**config.mk**
```make
export PLATFORM = ihp-sg13g2
export DESIGN_NAME = traffic_light_fsm
export DESIGN_NICKNAME = d
export VERILOG_FILES = /design/src/rtl/traffic_pkg.sv /design/src/rtl/sync_bit.sv /design/src/rtl/traffic_light_fsm.sv
export SDC_FILE = /design/constraint.sdc
export NUM_CORES = 1
export LEC_CHECK = 0
export ABC_CLOCK_PERIOD_IN_PS = 1290
export BUFFER_PORTS_ARGS = -buffer_cell sg13g2_buf_4
export CAP_MARGIN = 10
export CORE_AREA = 25 25 88 91
export CTS_CLUSTER_SIZE = 6
export DETAILED_ROUTE_END_ITERATION = 16
export DIE_AREA = 0 0 113 116
export SYNTH_ARGS = -nofsm -noshare
export SYNTH_HDL_FRONTEND = slang
export SYNTH_SLANG_ARGS = --single-unit
```
**constraint.sdc**
```tcl
create_clock -name clk -period 1.29 [get_ports clk]
set_input_delay 0.258 -clock clk [delete_from_list [all_inputs] [get_ports clk]]
set_output_delay 0.258 -clock clk [all_outputs]
set_load 0.01 [all_outputs]
```
**src/rtl/traffic_pkg.sv**
```systemverilog
// ---------------------------------------------------------------------------
// traffic_pkg
//
// Shared definitions for the intersection controller and its countdown
// timer. The timer block imports the same package, so the interval
// selector codes and the state encoding live here and nowhere else.
//
// Contents:
//   BASE_SELECT / EXT_SELECT / YEL_SELECT  interval_sel codes (11 is unused)
//   LAMP_RED / LAMP_YEL / LAMP_GRN         one-hot lamp head codes {R,Y,G}
//   ENC_*                                  3-bit state encoding, 0..7
//   state_t                                controller state enum
//   heads_t                                lamp/walk/interval bundle per state
//   heads_for()                            what a state shows and loads on entry
// ---------------------------------------------------------------------------
package traffic_pkg;

    // Interval selector codes seen by the timer.
    localparam logic [1:0] BASE_SELECT = 2'b00;
    localparam logic [1:0] EXT_SELECT  = 2'b01;
    localparam logic [1:0] YEL_SELECT  = 2'b10;

    // Lamp heads are {red, yellow, green}, exactly one bit set.
    localparam logic [2:0] LAMP_RED = 3'b100;
    localparam logic [2:0] LAMP_YEL = 3'b010;
    localparam logic [2:0] LAMP_GRN = 3'b001;

    // State encoding as shown on the debug display.
    localparam logic [2:0] ENC_MAIN_G1 = 3'd0;
    localparam logic [2:0] ENC_MAIN_G2 = 3'd1;
    localparam logic [2:0] ENC_MAIN_GX = 3'd2;
    localparam logic [2:0] ENC_MAIN_Y  = 3'd3;
    localparam logic [2:0] ENC_WALK    = 3'd4;
    localparam logic [2:0] ENC_SIDE_G  = 3'd5;
    localparam logic [2:0] ENC_SIDE_GX = 3'd6;
    localparam logic [2:0] ENC_SIDE_Y  = 3'd7;

    typedef enum logic [2:0] {
        MAIN_G1 = ENC_MAIN_G1,
        MAIN_G2 = ENC_MAIN_G2,
        MAIN_GX = ENC_MAIN_GX,
        MAIN_Y  = ENC_MAIN_Y,
        WALK    = ENC_WALK,
        SIDE_G  = ENC_SIDE_G,
        SIDE_GX = ENC_SIDE_GX,
        SIDE_Y  = ENC_SIDE_Y
    } state_t;

    // Everything a state drives, gathered so the register update is a
    // single assignment per field on entry.
    typedef struct packed {
        logic [2:0] main_lamp;
        logic [2:0] side_lamp;
        logic       walk;
        logic [1:0] sel;
    } heads_t;

    // Lamp pattern, walk indication and timer interval for a state.
    // The default branch is the all-red, base-interval pattern so an
    // unexpected code can never light two greens.
    function automatic heads_t heads_for(input state_t s);
        heads_t h;
        h.main_lamp = LAMP_RED;
        h.side_lamp = LAMP_RED;
        h.walk      = 1'b0;
        h.sel       = BASE_SELECT;
        case (s)
            MAIN_G1: begin
                h.main_lamp = LAMP_GRN;
                h.sel       = BASE_SELECT;
            end
            MAIN_G2: begin
                h.main_lamp = LAMP_GRN;
                h.sel       = BASE_SELECT;
            end
            MAIN_GX: begin
                h.main_lamp = LAMP_GRN;
                h.sel       = EXT_SELECT;
            end
            MAIN_Y: begin
                h.main_lamp = LAMP_YEL;
                h.sel       = YEL_SELECT;
            end
            WALK: begin
                h.walk      = 1'b1;
                h.sel       = EXT_SELECT;
            end
            SIDE_G: begin
                h.side_lamp = LAMP_GRN;
                h.sel       = BASE_SELECT;
            end
            SIDE_GX: begin
                h.side_lamp = LAMP_GRN;
                h.sel       = EXT_SELECT;
            end
            SIDE_Y: begin
                h.side_lamp = LAMP_YEL;
                h.sel       = YEL_SELECT;
            end
            default: begin
                h.main_lamp = LAMP_RED;
                h.side_lamp = LAMP_RED;
            end
        endcase
        return h;
    endfunction

endpackage

```
**src/rtl/sync_bit.sv**
```systemverilog
// ---------------------------------------------------------------------------
// sync_bit
//
// Single-bit synchroniser: a SYNC_STAGES-deep flop chain bringing an
// asynchronous level into the clk domain. The output follows the input
// SYNC_STAGES rising edges later. All flops clear on reset so a button
// or loop detector held during reset is not seen until it has crossed
// the full chain again.
//
// Ports:
//   clk    in  1  system clock
//   reset  in  1  synchronous, active-high reset
//   d      in  1  asynchronous input level
//   q      out 1  synchronised level
//
// Parameters:
//   SYNC_STAGES  chain depth, 2 or 3
// ---------------------------------------------------------------------------
module sync_bit #(
    parameter int SYNC_STAGES = 2
) (
    input  logic clk,
    input  logic reset,
    input  logic d,
    output logic q
);

    logic [SYNC_STAGES-1:0] chain_q;

    always_ff @(posedge clk) begin
        if (reset) begin
            chain_q <= '0;
        end else begin
            chain_q <= {chain_q[SYNC_STAGES-2:0], d};
        end
    end

    assign q = chain_q[SYNC_STAGES-1];

endmodule

```
**src/rtl/traffic_light_fsm.sv**
```systemverilog
// ---------------------------------------------------------------------------
// traffic_light_fsm
//
// Sequencing controller for the intersection. Drives the main and side
// lamp heads and the pedestrian walk lamp, and runs the countdown timer:
// on entering a state it selects the interval the timer must load and
// pulses start_timer for one cycle; it leaves the state when the timer
// reports expiry.
//
// Timer handshake (valid/ready style, one rule for both directions):
//   start_timer is a one-cycle command, high exactly in the first cycle of
//   every state, with interval_sel already valid and held for the whole
//   state. expired is only accepted in cycles where start_timer is low;
//   an expiry seen during the start cycle belongs to the previous load
//   and is dropped.
//
// Ports:
//   clk           in  1  system clock
//   reset         in  1  synchronous, active-high reset
//   sensor        in  1  side-street vehicle present (asynchronous)
//   walk_request  in  1  pedestrian button (asynchronous level)
//   expired       in  1  timer interval elapsed, one-cycle pulse
//   start_timer   out 1  load interval_sel into the timer, one-cycle pulse
//   interval_sel  out 2  00 base, 01 extension, 10 yellow
//   main_lights   out 3  main head {red, yellow, green}, one-hot
//   side_lights   out 3  side head {red, yellow, green}, one-hot
//   walk_lamp     out 1  pedestrian walk indication
//   state_dbg     out 3  encoded current state
//
// Parameters:
//   SYNC_STAGES   synchroniser depth for sensor and walk_request (2..3)
// ---------------------------------------------------------------------------
module traffic_light_fsm
    import traffic_pkg::*;
#(
    parameter int SYNC_STAGES = 2
) (
    input  logic       clk,
    input  logic       reset,
    input  logic       sensor,
    input  logic       walk_request,
    input  logic       expired,
    output logic       start_timer,
    output logic [1:0] interval_sel,
    output logic [2:0] main_lights,
    output logic [2:0] side_lights,
    output logic       walk_lamp,
    output logic [2:0] state_dbg
);

    // -----------------------------------------------------------------
    // Input synchronisers
    // -----------------------------------------------------------------
    logic sensor_s;
    logic walk_s;

    sync_bit #(.SYNC_STAGES(SYNC_STAGES)) u_sync_sensor (
        .clk   (clk),
        .reset (reset),
        .d     (sensor),
        .q     (sensor_s)
    );

    sync_bit #(.SYNC_STAGES(SYNC_STAGES)) u_sync_walk (
        .clk   (clk),
        .reset (reset),
        .d     (walk_request),
        .q     (walk_s)
    );

    // -----------------------------------------------------------------
    // State and output registers
    // -----------------------------------------------------------------
    state_t     state_q;
    logic       start_q;
    logic [1:0] sel_q;
    logic [2:0] main_q;
    logic [2:0] side_q;
    logic       walk_lamp_q;
    logic       walk_pending_q;

    // -----------------------------------------------------------------
    // Next-state logic
    // -----------------------------------------------------------------
    logic   qual_expiry;
    state_t state_d;
    logic   enter_walk;
    logic   walk_pending_d;
    heads_t next_heads;

    always_comb begin
        // An expiry arriving while the start pulse is out is stale.
        qual_expiry    = expired && !start_q;
        state_d        = state_q;
        enter_walk     = 1'b0;
        walk_pending_d = walk_pending_q;
        next_heads     = heads_for(state_q);

        if (qual_expiry) begin
            case (state_q)
                // The sensor only matters at the end of a first green.
                MAIN_G1: state_d = sensor_s ? MAIN_GX : MAIN_G2;
                MAIN_G2: state_d = MAIN_Y;
                MAIN_GX: state_d = MAIN_Y;
                MAIN_Y:  state_d = walk_pending_q ? WALK : SIDE_G;
                WALK:    state_d = SIDE_G;
                SIDE_G:  state_d = sensor_s ? SIDE_GX : SIDE_Y;
                SIDE_GX: state_d = SIDE_Y;
                SIDE_Y:  state_d = MAIN_G1;
                default: state_d = MAIN_G1;
            endcase
        end

        enter_walk = qual_expiry && (state_d == WALK);

        // A request coinciding with the walk entry is the one being
        // served, so the clear takes priority over the set.
        if (enter_walk) begin
            walk_pending_d = 1'b0;
        end else if (walk_s) begin
            walk_pending_d = 1'b1;
        end

        next_heads = heads_for(state_d);
    end

    always_ff @(posedge clk) begin
        if (reset) begin
            // start stays high through reset so the first cycle after
            // release restarts the timer with the base interval.
            state_q        <= MAIN_G1;
            start_q        <= 1'b1;
            sel_q          <= BASE_SELECT;
            main_q         <= LAMP_GRN;
            side_q         <= LAMP_RED;
            walk_lamp_q    <= 1'b0;
            walk_pending_q <= 1'b0;
        end else begin
            walk_pending_q <= walk_pending_d;
            start_q        <= qual_expiry;
            if (qual_expiry) begin
                state_q     <= state_d;
                sel_q       <= next_heads.sel;
                main_q      <= next_heads.main_lamp;
                side_q      <= next_heads.side_lamp;
                walk_lamp_q <= next_heads.walk;
            end
        end
    end

    // -----------------------------------------------------------------
    // Outputs: all straight from registers
    // -----------------------------------------------------------------
    assign start_timer  = start_q;
    assign interval_sel = sel_q;
    assign main_lights  = main_q;
    assign side_lights  = side_q;
    assign walk_lamp    = walk_lamp_q;
    assign state_dbg    = state_q;

    // -----------------------------------------------------------------
    // Safety properties
    // -----------------------------------------------------------------
    a_lamps_onehot : assert property (@(posedge clk) disable iff (reset)
        $onehot(main_lights) && $onehot(side_lights));

    a_no_conflict : assert property (@(posedge clk) disable iff (reset)
        (main_lights == LAMP_RED) || (side_lights == LAMP_RED));

    a_sel_legal : assert property (@(posedge clk) disable iff (reset)
        interval_sel != 2'b11);

    a_start_single : assert property (@(posedge clk) disable iff (reset)
        start_timer |=> !start_timer);

endmodule

```
After elaboration in Yosys (flattened, before gate mapping)
Cells that the tools add are included.

Bits in registers: 18. Logic and storage cells: 44.

Equal/unequal tests: 14. Muxes and demuxes: 9. Reduce and logical (&&, ||, !) cells: 12.

Operators by type and width (number): equality test 3 bit (second input constant) (8); case mux 3 bit (7 select lines) (1); equality test 3 x 2 -> 1 bit (second input constant) (4); case mux 3 bit (2 select lines) (2); OR reduction 3 bit (3); OR reduction 2 bit (4); equality test 3 x 1 -> 1 bit (second input constant) (2); logical NOT 3 bit (2); case mux 2 bit (3 select lines) (1); 2-to-1 mux 1 bit (3); 2-to-1 mux 3 bit (1); logical AND 1 bit (2); 2-to-1 mux 2 bit (1); logical NOT 1 bit (1).

Logic depth before layout (Yosys ltp)
Gate-level depths: netlist (run 1).

Word-level depth: 7. Gate-level depth with buffers: 6. Gate-level depth less buffers: 5.

Cells and area by module
A second synthesis (run 1) with hierarchy kept.

Cell total of the unflattened synthesis: 87. Area, all modules: 1518.5 sq um.

By module, submodules not included: traffic_light_fsm (instances 1, cells an instance 77, area an instance 1271.8 sq um, seq. area each 636.9 sq um); sync_bit (instances 2, cells an instance 5, area an instance 123.4 sq um, seq. area each 98.0 sq um).

Worst setup path after synthesis (run 1)
Ideal clock, no wire load.

Kind: register to register. Start: register state_q[2], in the netlist state_dbg[2]. End: register side_q[0], in the netlist side_lights[0]. Arrival time: 847 ps. Data required time: 1167 ps. Path slack: 320 ps. Stages on the path, launching flop included: 7. Buffers on the path: 1. Cells stage by stage: dfrbpq_1 -> buf_16 -> nand2b_1 -> a21oi_1 -> nor3_2 -> xnor2_1 -> o21ai_1.

Longest elaborated chain between the ends: 7. Elaborated cells on any way between the ends: 16.

RTL lines: start, declared (line traffic_light_fsm.sv:74) `state_t state_q;`; start signal, assigned (line traffic_light_fsm.sv:142) `state_q <= state_d;`; equality test 3 x 2 -> 1 bit / equality test 3 x 1 -> 1 bit (equally long branches); OR reduction 2 bit (no line); case mux 3 bit (7 select lines) (line traffic_light_fsm.sv:100) `case (state_q)`; 2-to-1 mux 3 bit (*) (line traffic_light_fsm.sv:99) `if (qual_expiry) begin`; equality test 3 bit (line traffic_pkg.sv:67) `case (s)`; OR reduction 2 bit (no line); case mux 3 bit (2 select lines) (*) (line traffic_pkg.sv:67); end signal, assigned (line traffic_light_fsm.sv:145) `side_q <= next_heads.side_lamp;`; end, declared (line traffic_light_fsm.sv:78) `logic [2:0] side_q;`.

Every way passes the cells marked *; elsewhere a longest branch is shown, timed or not. A chain may end at the register's enable or synchronous reset.

Final worst setup path (run 1)
Start: register state_q[1], in the netlist state_dbg[1]. End: register side_q[0], in the netlist side_lights[0].

The elaborated chain is that of the path after synthesis.

==> results of run 1 <==
==> worst register-to-register path, stage by stage, from the launching register on <==
cell	delay, ns
sg13g2_dfrbpq_1	0.27
sg13g2_buf_1	0.14
sg13g2_a21oi_1	0.07
sg13g2_nor3_2	0.25
sg13g2_xnor2_1	0.14
sg13g2_o21ai_1	0.10
==> power groups by stage <==
stage          Combinational [W]  Sequential, W  Clock [W]
2_1_floorplan          0.0000443       0.000737          0
3_3_place_gp           0.0000662       0.000737          0
3_5_place_dp           0.0000677       0.000737          0
4_1_cts                0.0000685       0.000726   0.000214
5_1_grt                0.0000761       0.000726   0.000242
6_report               0.0000676       0.000727   0.000201
==> sequential cells by signal (all words and copies together) (netlist names) <==
register               count
interval_sel               2
main_lights                2
side_lights                3
start_timer                1
state_dbg                  3
u_sync_sensor.chain_q      2
u_sync_walk.chain_q        2
walk_lamp                  1
walk_pending_q             1
==> cell type report <==
type,instances,area (µm²)
fill,251,2140
inverter,4,21.8
clock buffer,5,45.4
tie,17,123
timing repair buffer,23,290
clock inverter,3,16.3
multi-input combinational,56,539
sequential,17,833
==> layout by cell type (no fill, tap or decap) <==
master / n
sg13g2_a22oi_1: 5
sg13g2_a21o_1: 2
sg13g2_xnor2_1: 3
sg13g2_tiehi: 17
sg13g2_nor2b_1: 6
sg13g2_nand2b_1: 3
sg13g2_nand3_1: 2
sg13g2_nand2_2: 1
sg13g2_nor3_1: 1
sg13g2_buf_4: 17
sg13g2_inv_1: 7
sg13g2_xor2_1: 1
sg13g2_dfrbpq_1: 17
sg13g2_o21ai_1: 6
sg13g2_nor3_2: 2
sg13g2_buf_2: 5
sg13g2_nor2_1: 12
sg13g2_a21oi_1: 5
sg13g2_or3_1: 1
sg13g2_buf_1: 6
sg13g2_nand2_1: 5
sg13g2_nor2b_2: 1
==> synth_stat cells <==
cell	number	area share
sg13g2_nand3_1	2	0.012
sg13g2_nor2b_1	6	0.036
sg13g2_xor2_1	1	0.0097
sg13g2_nand2_2	1	0.0073
sg13g2_xnor2_1	3	0.029
sg13g2_buf_16	1	0.030
sg13g2_nand2b_1	3	0.018
sg13g2_nor2_1	12	0.058
sg13g2_nor2b_2	1	0.0085
sg13g2_or3_1	1	0.0085
sg13g2_inv_1	4	0.015
sg13g2_o21ai_1	6	0.036
sg13g2_a22oi_1	5	0.036
sg13g2_buf_1	2	0.0097
sg13g2_a21oi_1	5	0.030
sg13g2_a21o_1	2	0.017
sg13g2_nand2_1	5	0.024
sg13g2_buf_8	1	0.016
sg13g2_dfrbpq_1	17	0.56
sg13g2_buf_4	1	0.0097
sg13g2_nor3_2	2	0.022
sg13g2_tiehi	1	0.0048
sg13g2_nor3_1	1	0.0061
==> stage by stage <==
step	instances	worst slack, ns	power [W]	hold WS (ns)
after floorplan	99	0.320	0.000781	0.246
after global placement	117	0.168	0.000803	0.247
after detailed placement	117	0.126	0.000805	0.250
after CTS	125	0.179	0.00101	0.202
after global routing	125	0.0876	0.00104	0.178
final	125	0.193	0.000995	0.212
==> per-layer routing <==
metal   global-route usage  share of wire  vias to the layer above
Metal1                   -              -                      352
Metal2              0.0865           0.59                      275
Metal3              0.0431           0.37                       17
Metal4                   0          0.032                        2
Metal5                   0         0.0019                        -
==> worst paths after layout <==
path         slack, ns                     end              startpoint  depth (start not counted)
max               0.19          side_lights[0]            state_dbg[1]                          5
min               0.21  u_sync_walk.chain_q[0]            walk_request                          2
max reg2reg       0.19          side_lights[0]            state_dbg[1]                          5
min reg2reg       0.26  u_sync_walk.chain_q[1]  u_sync_walk.chain_q[0]                          1
==> kinds of logic (layout without fill, tap and decap cells) <==
family | count (synthesis) | in the layout | share of synthesized area
other | 1 | 17 | 0.00484
AOI/OAI and AO/OA | 18 | 18 | 0.120
and+or+nand+nor | 34 | 34 | 0.201
xor gates and xnor gates | 4 | 4 | 0.0387
DFF | 17 | 17 | 0.556
buffers and inverters | 9 | 35 | 0.0799
==> results.tsv, run 1 <==
stage	metric	value	unit
status	run status	finished, final reports clean	
sta	worst slew pin tran	0.270	ns
pwr	Leak Pwr	140	nW
pwr	share of total power consumed by net switching	0.162	
run	max-cap viol count	0	
sta	peak clock frequency supported by timing	0.912	GHz
cells_and_area	Layout Cell Area excl Fill	0.00187	mm²
clocking	clock latency on the worst-skew pair	0.19	ns
grt	via count of the first global-routing pass	668	
clocking	maximum number of buffers from clock root to sink	2	
clocking	CTS clock-pin slew for the worst setup and hold paths	0.05	ns
drt	amount of wire on Metal4 after detailed routing	85	µm
drt	total wire length after detailed routing	2660	µm
placed_design	number of input and output port buffers inserted	17	
grt	wire length of the first global-routing pass	4280	µm
die	die area	0.0131	mm²
sta	post-route fraction of the period consumed by the critical path	0.850	
logic_synthesis	Mapped Avg Cell Area	18.1	µm²
critical_path	CP delay by family, top	flip-flops	
logic_synthesis	flip-flop and latch count after synthesis	17	
placed_design	Area after DPL	0.00181	mm²
clocking	Max H-tree Level	2	
sta	max-slew headroom at the worst pin	0.892	
logic_synthesis	Ys Warns	1	
clocking	quantity of hold-fixing buffers added after cts	0	
pwr	Switch Pwr	0.000161	W
critical_path	CP required	1.35	ns
pwr	power share of the clock group	0.202	
sta	Min Clock Period, post-route	1.10	ns
placed_design	half-perimeter wire length after placement	2080	µm
drt	Metal2 wire length	1580	µm
sta	setup repair after global routing missed its margin	false	
cells_and_area	number of inserted diodes	0	
drt	post-DR wirelength/cell	21.3	µm
critical_path	Critical Path End Type	flip-flop	
grt	largest net degree at the start of global routing	9	
critical_path	category of the most critical setup path	flip-flop to flip-flop	
clocking	clock buffer count from CTS	5	
cells_and_area	Layout area overhead	24.7	%
critical_path	worst-path maximum fanout	7	
grt	Tot GR Track Use	0.0313	
drt	total number of vias	646	
clocking	CTS root buffer	sg13g2_buf_2	
critical_path	kind of launch point of the worst setup path	flip-flop	
placed_design	Final Wtd Congestion	0.475	
critical_path	slowest cell on the critical path	sg13g2_dfrbpq_1	
logic_synthesis	Yosys cell types	23	
cells_and_area	share of final-layout standard cells stronger than drive strength 1	0.208	
drt	count of routing violations after the opening detailed-route iteration	27	
pwr	logic gate share of total power	0.068	
sta	Sum Neg Setup Slack	0	ns
critical_path	buffers and inverters on the worst path	1	
die	Core Area	0.00401	mm²
drt	remaining design rule violation count	0	
clocking	TritonCTS clock tree	done	
critical_path	critical path arrival	1.16	ns
critical_path	critical path cell sequence	buf_1 -> a21oi_1 -> nor3_2 -> xnor2_1 -> o21ai_1	
cells_and_area	Final #Nets	129	
critical_path	max incr delay on CP	0.27	ns
sta	worst clock skew on the final layout	0.00295	ns
pwr	register share of total power	0.730	
logic_synthesis	portion of the post-synthesis area used by sequential elements	0.556	
sta	final max-slew violation count	0	
die	I/O pins	18	
drt	DR pass1 iterations	4	
logic_synthesis	cell area after synthesis	0.00150	mm²
drt	final antenna-violating net count	0	
pwr	peak supply drop	0.00373	V
die	Initial Utilization	0.374	
worst_hold_path	classification of the worst-slack hold path	input pin to flip-flop	
drt	DR WL Metal3	991	µm
sta	number of setup violations in the final report	0	
sta	final hold violation count	0	
die	floorplan die height	116	µm
die	Tap Cells	0	
clocking	post-CTS setup-driven buffer insertion count	0	
sta	max-fanout violation count	0	
cells_and_area	Layout Utilization	0.466	
grt	global route overflow	0	
pwr	internal power component	0.000834	W
grt	antenna violations before repair	0	
pwr	power density of the placed cells	533	mW/mm²
die	die span in x	113	µm
die	floorplan row count	17	
clocking	post-CTS resize count	0	
clocking	clock tree sinks	17	
logic_synthesis	number of instances in the synthesized netlist	83	
drt	via/cell ratio	5.17	
(Power assumes the default switching activity.)
==> run 2, diff against run 1 <==
PLACE_DENSITY_LB_ADDON = 0.05   (was default)
==> run 2 against run 1 <==
  * Cell area up 0.39%
  * First-iteration DRC count rose by 33%
  * Sequential cell count did not move
  * Clock power is essentially flat
  * Clock-buffer cell count unchanged
  * Critical path depth is the same
  * Via count fell by 2.2%
  * Fmax up 5.9%
  * Worst setup slack gained 0.061 ns
  * Largest cell class unchanged
==> results.tsv, run 2 (same netlist as run 1, synthesis figures left out) <==
stage	metric	value	unit	change
status	run status	finished, final reports clean		unchanged
pwr	Leak Pwr	140	nW	about the same
critical_path	startpoint of the worst-slack reg-to-reg timing path	state_dbg[0]		was state_dbg[1]
cells_and_area	Layout area overhead	25.2	%	was 24.7%
clocking	clock tree sinks	17		unchanged
critical_path	terminus of the critical flop-to-flop path	side_lights[1]		was side_lights[0]
worst_hold_path	Min-Delay Path Depth	2		unchanged
clocking	CTS root buffer	sg13g2_buf_2		unchanged
clocking	post-CTS setup-driven buffer insertion count	0		unchanged
grt	wire length of the first global-routing pass	4080	µm	was 4280 µm
die	I/O pins	18		unchanged
grt	antenna violations before repair	0		unchanged
placed_design	number of input and output port buffers inserted	17		unchanged
critical_path	kind of launch point of the worst setup path	flip-flop		unchanged
cells_and_area	share of final-layout standard cells stronger than drive strength 1	0.206		was 0.208
run	max-cap viol count	0		unchanged
sta	peak clock frequency supported by timing	0.966	GHz	was 0.912 GHz
worst_hold_path	launch instance of the worst min-delay path	walk_request		unchanged
clocking	quantity of hold-fixing buffers added after cts	0		unchanged
critical_path	length in cells of the worst reg-to-reg path	5		unchanged
die	Tap Cells	0		unchanged
clocking	Max H-tree Level	2		unchanged
cells_and_area	commonest cells after routing, fill and taps aside	sg13g2_buf_4 (17), sg13g2_dfrbpq_1 (17), sg13g2_tiehi (17), sg13g2_nor2_1 (12)		was sg13g2_buf_4 (17), sg13g2_dfrbpq_1 (17), sg13g2_tiehi (17), sg13g2_nor2_1 (12), sg13g2_inv_1 (7)
drt	total wire length after detailed routing	2590	µm	was 2660 µm
placed_design	Final Wtd Congestion	0.481		was 0.475
die	die span in x	113	µm	unchanged
drt	DR pass1 iterations	3		was 4
cells_and_area	Filler Cell Count	253		was 251
sta	Min Clock Period, post-route	1.04	ns	was 1.10 ns
grt	largest net degree at the start of global routing	9		unchanged
sta	max-fanout violation count	0		unchanged
critical_path	worst-path maximum fanout	7		unchanged
placed_design	half-perimeter wire length after placement	1980	µm	was 2080 µm
clocking	CTS clock-pin slew for the worst setup and hold paths	0.05	ns	about the same
die	Core Area	0.00401	mm²	unchanged
drt	remaining design rule violation count	0		unchanged
pwr	peak supply drop	0.00644	V	was 0.00373 V
sta	worst clock skew on the final layout	0.00277	ns	was 0.00295 ns
sta	setup repair after global routing missed its margin	false		unchanged
cells_and_area	Layout Utilization	0.468		was 0.466
drt	total number of vias	632		was 646
sta	number of setup violations in the final report	0		unchanged
sta	worst slew pin tran	0.250	ns	was 0.270 ns
drt	via/cell ratio	5.02		was 5.17
clocking	clock latency on the worst-skew pair	0.19	ns	about the same
critical_path	critical path arrival	1.11	ns	was 1.16 ns
grt	Tot GR Track Use	0.0302		was 0.0313
die	die area	0.0131	mm²	unchanged
cells_and_area	Multi-input gate area	539	µm²	unchanged
critical_path	category of the most critical setup path	flip-flop to flip-flop		unchanged
critical_path	CP required	1.37	ns	was 1.35 ns
critical_path	max incr delay on CP	0.28	ns	was 0.27 ns
cells_and_area	number of inserted diodes	0		unchanged
sta	Sum Neg Setup Slack	0	ns	unchanged
drt	count of routing violations after the opening detailed-route iteration	36		was 27
die	floorplan row count	17		unchanged
sta	max-slew headroom at the worst pin	0.900		was 0.892
critical_path	critical path cell sequence	buf_1 -> nand2_2 -> a22oi_1 -> nor3_1 -> a21o_1		was buf_1 -> a21oi_1 -> nor3_2 -> xnor2_1 -> o21ai_1
drt	post-DR wirelength/cell	20.5	µm	was 21.3 µm
clocking	maximum number of buffers from clock root to sink	2		unchanged
critical_path	Critical Path End Type	flip-flop		unchanged
grt	via count of the first global-routing pass	644		was 668
worst_hold_path	end point of the most critical hold path	u_sync_walk.chain_q[0]		unchanged
critical_path	slowest cell on the critical path	sg13g2_dfrbpq_1		unchanged
grt	global route overflow	0		unchanged
sta	final max-slew violation count	0		unchanged
worst_hold_path	classification of the worst-slack hold path	input pin to flip-flop		unchanged
cells_and_area	Final #Nets	130		was 129
clocking	clock buffer count from CTS	5		unchanged
sta	final hold violation count	0		unchanged
drt	final antenna-violating net count	0		unchanged
clocking	post-CTS resize count	0		unchanged
die	Initial Utilization	0.374		unchanged
cells_and_area	sequential cell area	833	µm²	unchanged
critical_path	reg-to-reg slack, setup	0.25	ns	was 0.19 ns
sta	post-route fraction of the period consumed by the critical path	0.803		was 0.850
clocking	TritonCTS clock tree	done		unchanged
pwr	power density of the placed cells	532	mW/mm²	was 533 mW/mm²
die	floorplan die height	116	µm	unchanged
run 2: worst max-delay path by stage:
| stage | startpoint | endpoint | cells past startpoint |
|---|---|---|---|
| after global placement | expired | side_lights[0] | 6 |
| after detailed placement | expired | side_lights[0] | 6 |
| after global routing | state_dbg[2] | side_lights[2] | 5 |
| final | state_dbg[0] | side_lights[1] | 5 |
| after floorplan | state_dbg[2] | side_lights[0] | 6 |
| after CTS | state_dbg[2] | side_lights[2] | 5 |
run 2: final cells by class:
cell class                      count  share of cell area
Inverter                            4              0.0116
Sequential cell                    17               0.444
Tie cell                           17              0.0658
Clock inverter                      3             0.00870
Timing Repair Buffer               24               0.159
Clock buffer                        5              0.0242
Multi-Input combinational cell     56               0.287
run 2: through the flow:
step,instances,hold slack [ns],area [µm²],setup WS (ns),power [W]
6_report,126,0.209,1880,0.254,0.000998
5_1_grt,126,0.182,1880,0.144,0.00104
4_1_cts,126,0.200,1880,0.236,0.00101
3_5_place_dp,118,0.248,1810,0.167,0.000805
3_3_place_gp,118,0.248,1810,0.169,0.000805
2_1_floorplan,99,0.246,1610,0.320,0.000781
run 2: report_power, final:
part	total [W]	internal, W	switching [W]
sequential	0.000727	0.000719	0.00000865
combinational	0.0000666	0.0000318	0.0000348
clock	0.000204	0.0000838	0.000120
total	0.000998	0.000834	0.000163
run 2: metal layers:
metal / GRT usage / routed length (µm)
Metal2: 0.0735 / 1450
Metal3: 0.0496 / 1130
Metal5: 0 / 0
Metal4: 0 / 15
run 2: critical path: cells and delay by family (launching register included):
kind | cells | cell delay (ns)
AOI/OAI and AO/OA | 2 | 0.33
buffers and inverters | 1 | 0.16
DFF | 1 | 0.28
and+or+nand+nor | 2 | 0.16
==> run 3, diff against run 2 <==
ABC_CLOCK_PERIOD_IN_PS = 1050   (was 1290)
clock period = 1.05 ns   (was 1.29 ns; I/O delays follow)
==> run 3 against run 2 <==
  * First-iteration DRC count shrank 28%
  * Global-route usage is the same
  * Sequential share of layout area shrank 1.8 points
  * Largest power group unchanged
  * Core utilization grew 2.3 points
  * Register-to-register slack lost 0.17 ns
  * Critical path depth grew 1
  * Die area is the same
  * Cell area grew 4.9%
  * Critical path type unchanged
  * Sequential power grew 23%
  * Cell count grew 7.1%
==> results.tsv, run 3 (same netlist as run 1, synthesis figures left out) <==
stage	metric	value	unit	change
placed_design	number of input and output port buffers inserted	17		unchanged
pwr	register share of total power	0.721		was 0.729
pwr	peak supply drop	0.00389	V	was 0.00644 V
placed_design	Area after DPL	0.00187	mm²	was 0.00181 mm²
drt	total number of vias	640		was 632
drt	DR pass1 iterations	4		was 3
critical_path	category of the most critical setup path	flip-flop to flip-flop		unchanged
critical_path	startpoint of the worst-slack reg-to-reg timing path	state_dbg[0]		unchanged
clocking	Max H-tree Level	2		unchanged
sta	setup repair after global routing missed its margin	false		unchanged
critical_path	Critical Path End Type	flip-flop		unchanged
clocking	clock tree sinks	17		unchanged
die	die area	0.0131	mm²	unchanged
drt	count of routing violations after the opening detailed-route iteration	26		was 36
critical_path	reg-to-reg slack, setup	0.09	ns	was 0.25 ns
grt	antenna violations before repair	0		unchanged
die	Tap Cells	0		unchanged
die	Core Area	0.00401	mm²	unchanged
cells_and_area	share of final-layout standard cells stronger than drive strength 1	0.237		was 0.206
critical_path	critical path cell sequence	buf_8 -> buf_1 -> a21o_1 -> a22oi_1 -> xnor2_1 -> o21ai_1		was buf_1 -> nand2_2 -> a22oi_1 -> nor3_1 -> a21o_1
placed_design	Final Wtd Congestion	0.481		about the same
grt	global route overflow	0		unchanged
sta	peak clock frequency supported by timing	1.04	GHz	was 0.966 GHz
critical_path	length in cells of the worst reg-to-reg path	6		was 5
sta	max-fanout violation count	0		unchanged
placed_design	Placed Cells	123		was 118
critical_path	CP delay by family, top	compound AO/OA/AOI/OAI gates		unchanged
critical_path	max incr delay on CP	0.20	ns	was 0.28 ns
placed_design	half-perimeter wire length after placement	2030	µm	was 1980 µm
pwr	total power	0.00124	W	was 0.000998 W
die	die span in x	113	µm	unchanged
clocking	quantity of hold-fixing buffers added after cts	0		unchanged
die	I/O pins	18		unchanged
grt	wire length of the first global-routing pass	4100	µm	was 4080 µm
critical_path	worst-path maximum fanout	8		was 7
pwr	power share of the clock group	0.202		was 0.204
sta	number of setup violations in the final report	0		unchanged
sta	Min Clock Period, post-route	0.962	ns	was 1.04 ns
critical_path	buffers and inverters on the worst path	2		was 1
pwr	Switch Pwr	0.000203	W	was 0.000163 W
cells_and_area	commonest cells after routing, fill and taps aside	sg13g2_buf_4 (17), sg13g2_tiehi (17), sg13g2_dfrbpq_1 (14), sg13g2_buf_1 (14), sg13g2_nor2_1 (12)		was sg13g2_buf_4 (17), sg13g2_dfrbpq_1 (17), sg13g2_tiehi (17), sg13g2_nor2_1 (12)
clocking	clock latency on the worst-skew pair	0.18	ns	was 0.19 ns
cells_and_area	Multi-input gate area	543	µm²	was 539 µm²
drt	remaining design rule violation count	0		unchanged
cells_and_area	number of inserted diodes	0		unchanged
sta	max-slew headroom at the worst pin	0.918		was 0.900
critical_path	Stages on worst setup path	6		was 5
critical_path	slowest cell on the critical path	sg13g2_dfrbpq_2		was sg13g2_dfrbpq_1
pwr	internal power component	0.00103	W	was 0.000834 W
grt	Tot GR Track Use	0.0302		unchanged
clocking	CTS clock-pin slew for the worst setup and hold paths	0.06	ns	was 0.05 ns
run	max-cap viol count	0		unchanged
cells_and_area	filler-free cell count of the finished design	135		was 126
critical_path	terminus of the critical flop-to-flop path	side_lights[0]		was side_lights[1]
die	floorplan die height	116	µm	unchanged
grt	via count of the first global-routing pass	645		was 644
sta	worst slew pin tran	0.206	ns	was 0.250 ns
pwr	logic gate share of total power	0.077		was 0.067
placed_design	minimum setup slack after placement	0.0208	ns	was 0.167 ns
die	Initial Utilization	0.374		unchanged
cells_and_area	Layout area overhead	31.4	%	was 25.2%
cells_and_area	Filler Cell Count	251		was 253
sta	final hold violation count	0		unchanged
worst_hold_path	classification of the worst-slack hold path	input pin to flip-flop		unchanged
sta	Sum Neg Setup Slack	0	ns	unchanged
critical_path	critical path arrival	1.04	ns	was 1.11 ns
cells_and_area	Final #Nets	139		was 130
die	floorplan row count	17		unchanged
status	run status	finished, final reports clean		unchanged
pwr	Leak Pwr	136	nW	was 140 nW
critical_path	worst setup path endpoint	side_lights[0]		was side_lights[1]
grt	Metal3 Usage GRT	0.0498		was 0.0496
drt	post-DR wirelength/cell	19.5	µm	was 20.5 µm
grt	largest net degree at the start of global routing	9		unchanged
critical_path	kind of launch point of the worst setup path	flip-flop		unchanged
clocking	CTS root buffer	sg13g2_buf_2		unchanged
clocking	clock buffer count from CTS	5		unchanged
critical_path	timing startpoint of the critical path	state_dbg[0]		unchanged
cells_and_area	Layout Cell Area excl Fill	0.00197	mm²	was 0.00188 mm²
drt	final antenna-violating net count	0		unchanged
clocking	maximum number of buffers from clock root to sink	2		unchanged
sta	post-route fraction of the period consumed by the critical path	0.916		was 0.803
pwr	power density of the placed cells	628	mW/mm²	was 532 mW/mm²
grt	busiest metal layer after global routing	Metal2		unchanged
sta	Worst Slack Setup Final	0.0883	ns	was 0.254 ns
pwr	share of total power consumed by net switching	0.164		about the same
clocking	TritonCTS clock tree	done		unchanged
grt	Metal4 Track Usage GR	0		unchanged
grt	Metal2 demand-to-capacity share in global routing	0.0731		was 0.0735
drt	total wire length after detailed routing	2630	µm	was 2590 µm
critical_path	CP required	1.12	ns	was 1.37 ns
sta	final max-slew violation count	0		unchanged
cells_and_area	sequential cell area	838	µm²	was 833 µm²
drt	via/cell ratio	4.74		was 5.02
sta	worst clock skew on the final layout	0.00325	ns	was 0.00277 ns
==> run 3: cell count changes in the layout (fill, tap and decap cells not counted) <==
cell,delta
sg13g2_buf_1,+7
sg13g2_dfrbpq_1,-3
sg13g2_dfrbpq_2,+3
sg13g2_buf_2,+1
sg13g2_buf_8,+1
sg13g2_nor2b_1,-1
sg13g2_nor2b_2,+1
==> run 3: final cells by class <==
type	count	area share
Sequential cell	17	0.426
Inverter	4	0.0111
Timing Repair Buffer	33	0.194
Clock buffer	5	0.0230
Clock inverter	3	0.00829
Tie cell	17	0.0627
Multi-Input combinational cell	56	0.276
==> run 3: through the flow <==
step | hold WS (ns) | utilization
2_1_floorplan | 0.246 | -
3_3_place_gp | 0.249 | 0.466
3_5_place_dp | 0.251 | 0.466
4_1_cts | 0.164 | 0.481
5_1_grt | 0.142 | 0.491
6_report | 0.174 | 0.491
==> run 3: power by group through the flow <==
stage / Sequential (W) / Clock, W / Combinational (W)
final: 0.000892 / 0.000250 / 0.0000949
after global routing: 0.000892 / 0.000291 / 0.000106
after CTS: 0.000890 / 0.000262 / 0.0000925
after detailed placement: 0.000904 / 0 / 0.0000918
after global placement: 0.000904 / 0 / 0.0000919
after floorplan: 0.000905 / 0 / 0.0000545
==> run 3: worst min path at each step <==
stage | from | endpoint | cells past startpoint
2_1_floorplan | u_sync_sensor.chain_q[0] | u_sync_sensor.chain_q[1] | 1
3_3_place_gp | u_sync_walk.chain_q[0] | u_sync_walk.chain_q[1] | 1
3_5_place_dp | u_sync_walk.chain_q[0] | u_sync_walk.chain_q[1] | 1
4_1_cts | walk_request | u_sync_walk.chain_q[0] | 2
5_1_grt | sensor | u_sync_sensor.chain_q[0] | 2
6_report | walk_request | u_sync_walk.chain_q[0] | 2
==> run 3: what timing repair did <==
| item | CTS | global route |
|---|---|---|
| gates resized for setup | 0 | 4 |
| setup buffers | 0 | 4 |
| hold endpoints to repair | 0 | 0 |
| setup endpoints to repair | 0 | 7 |
==> run 3: worst register-to-register path: cells and delay by family (launching register included) <==
kind | cells | stage delay, ns
flops | 1 | 0.20
xor+xnor | 1 | 0.14
compound gates | 3 | 0.36
buf+inv | 2 | 0.16
==> run 3: routing by layer <==
metal / part of all wire / wire, µm
Metal2: 0.54 / 1410
Metal3: 0.42 / 1110
Metal4: 0.041 / 108
Metal5: 0 / 0
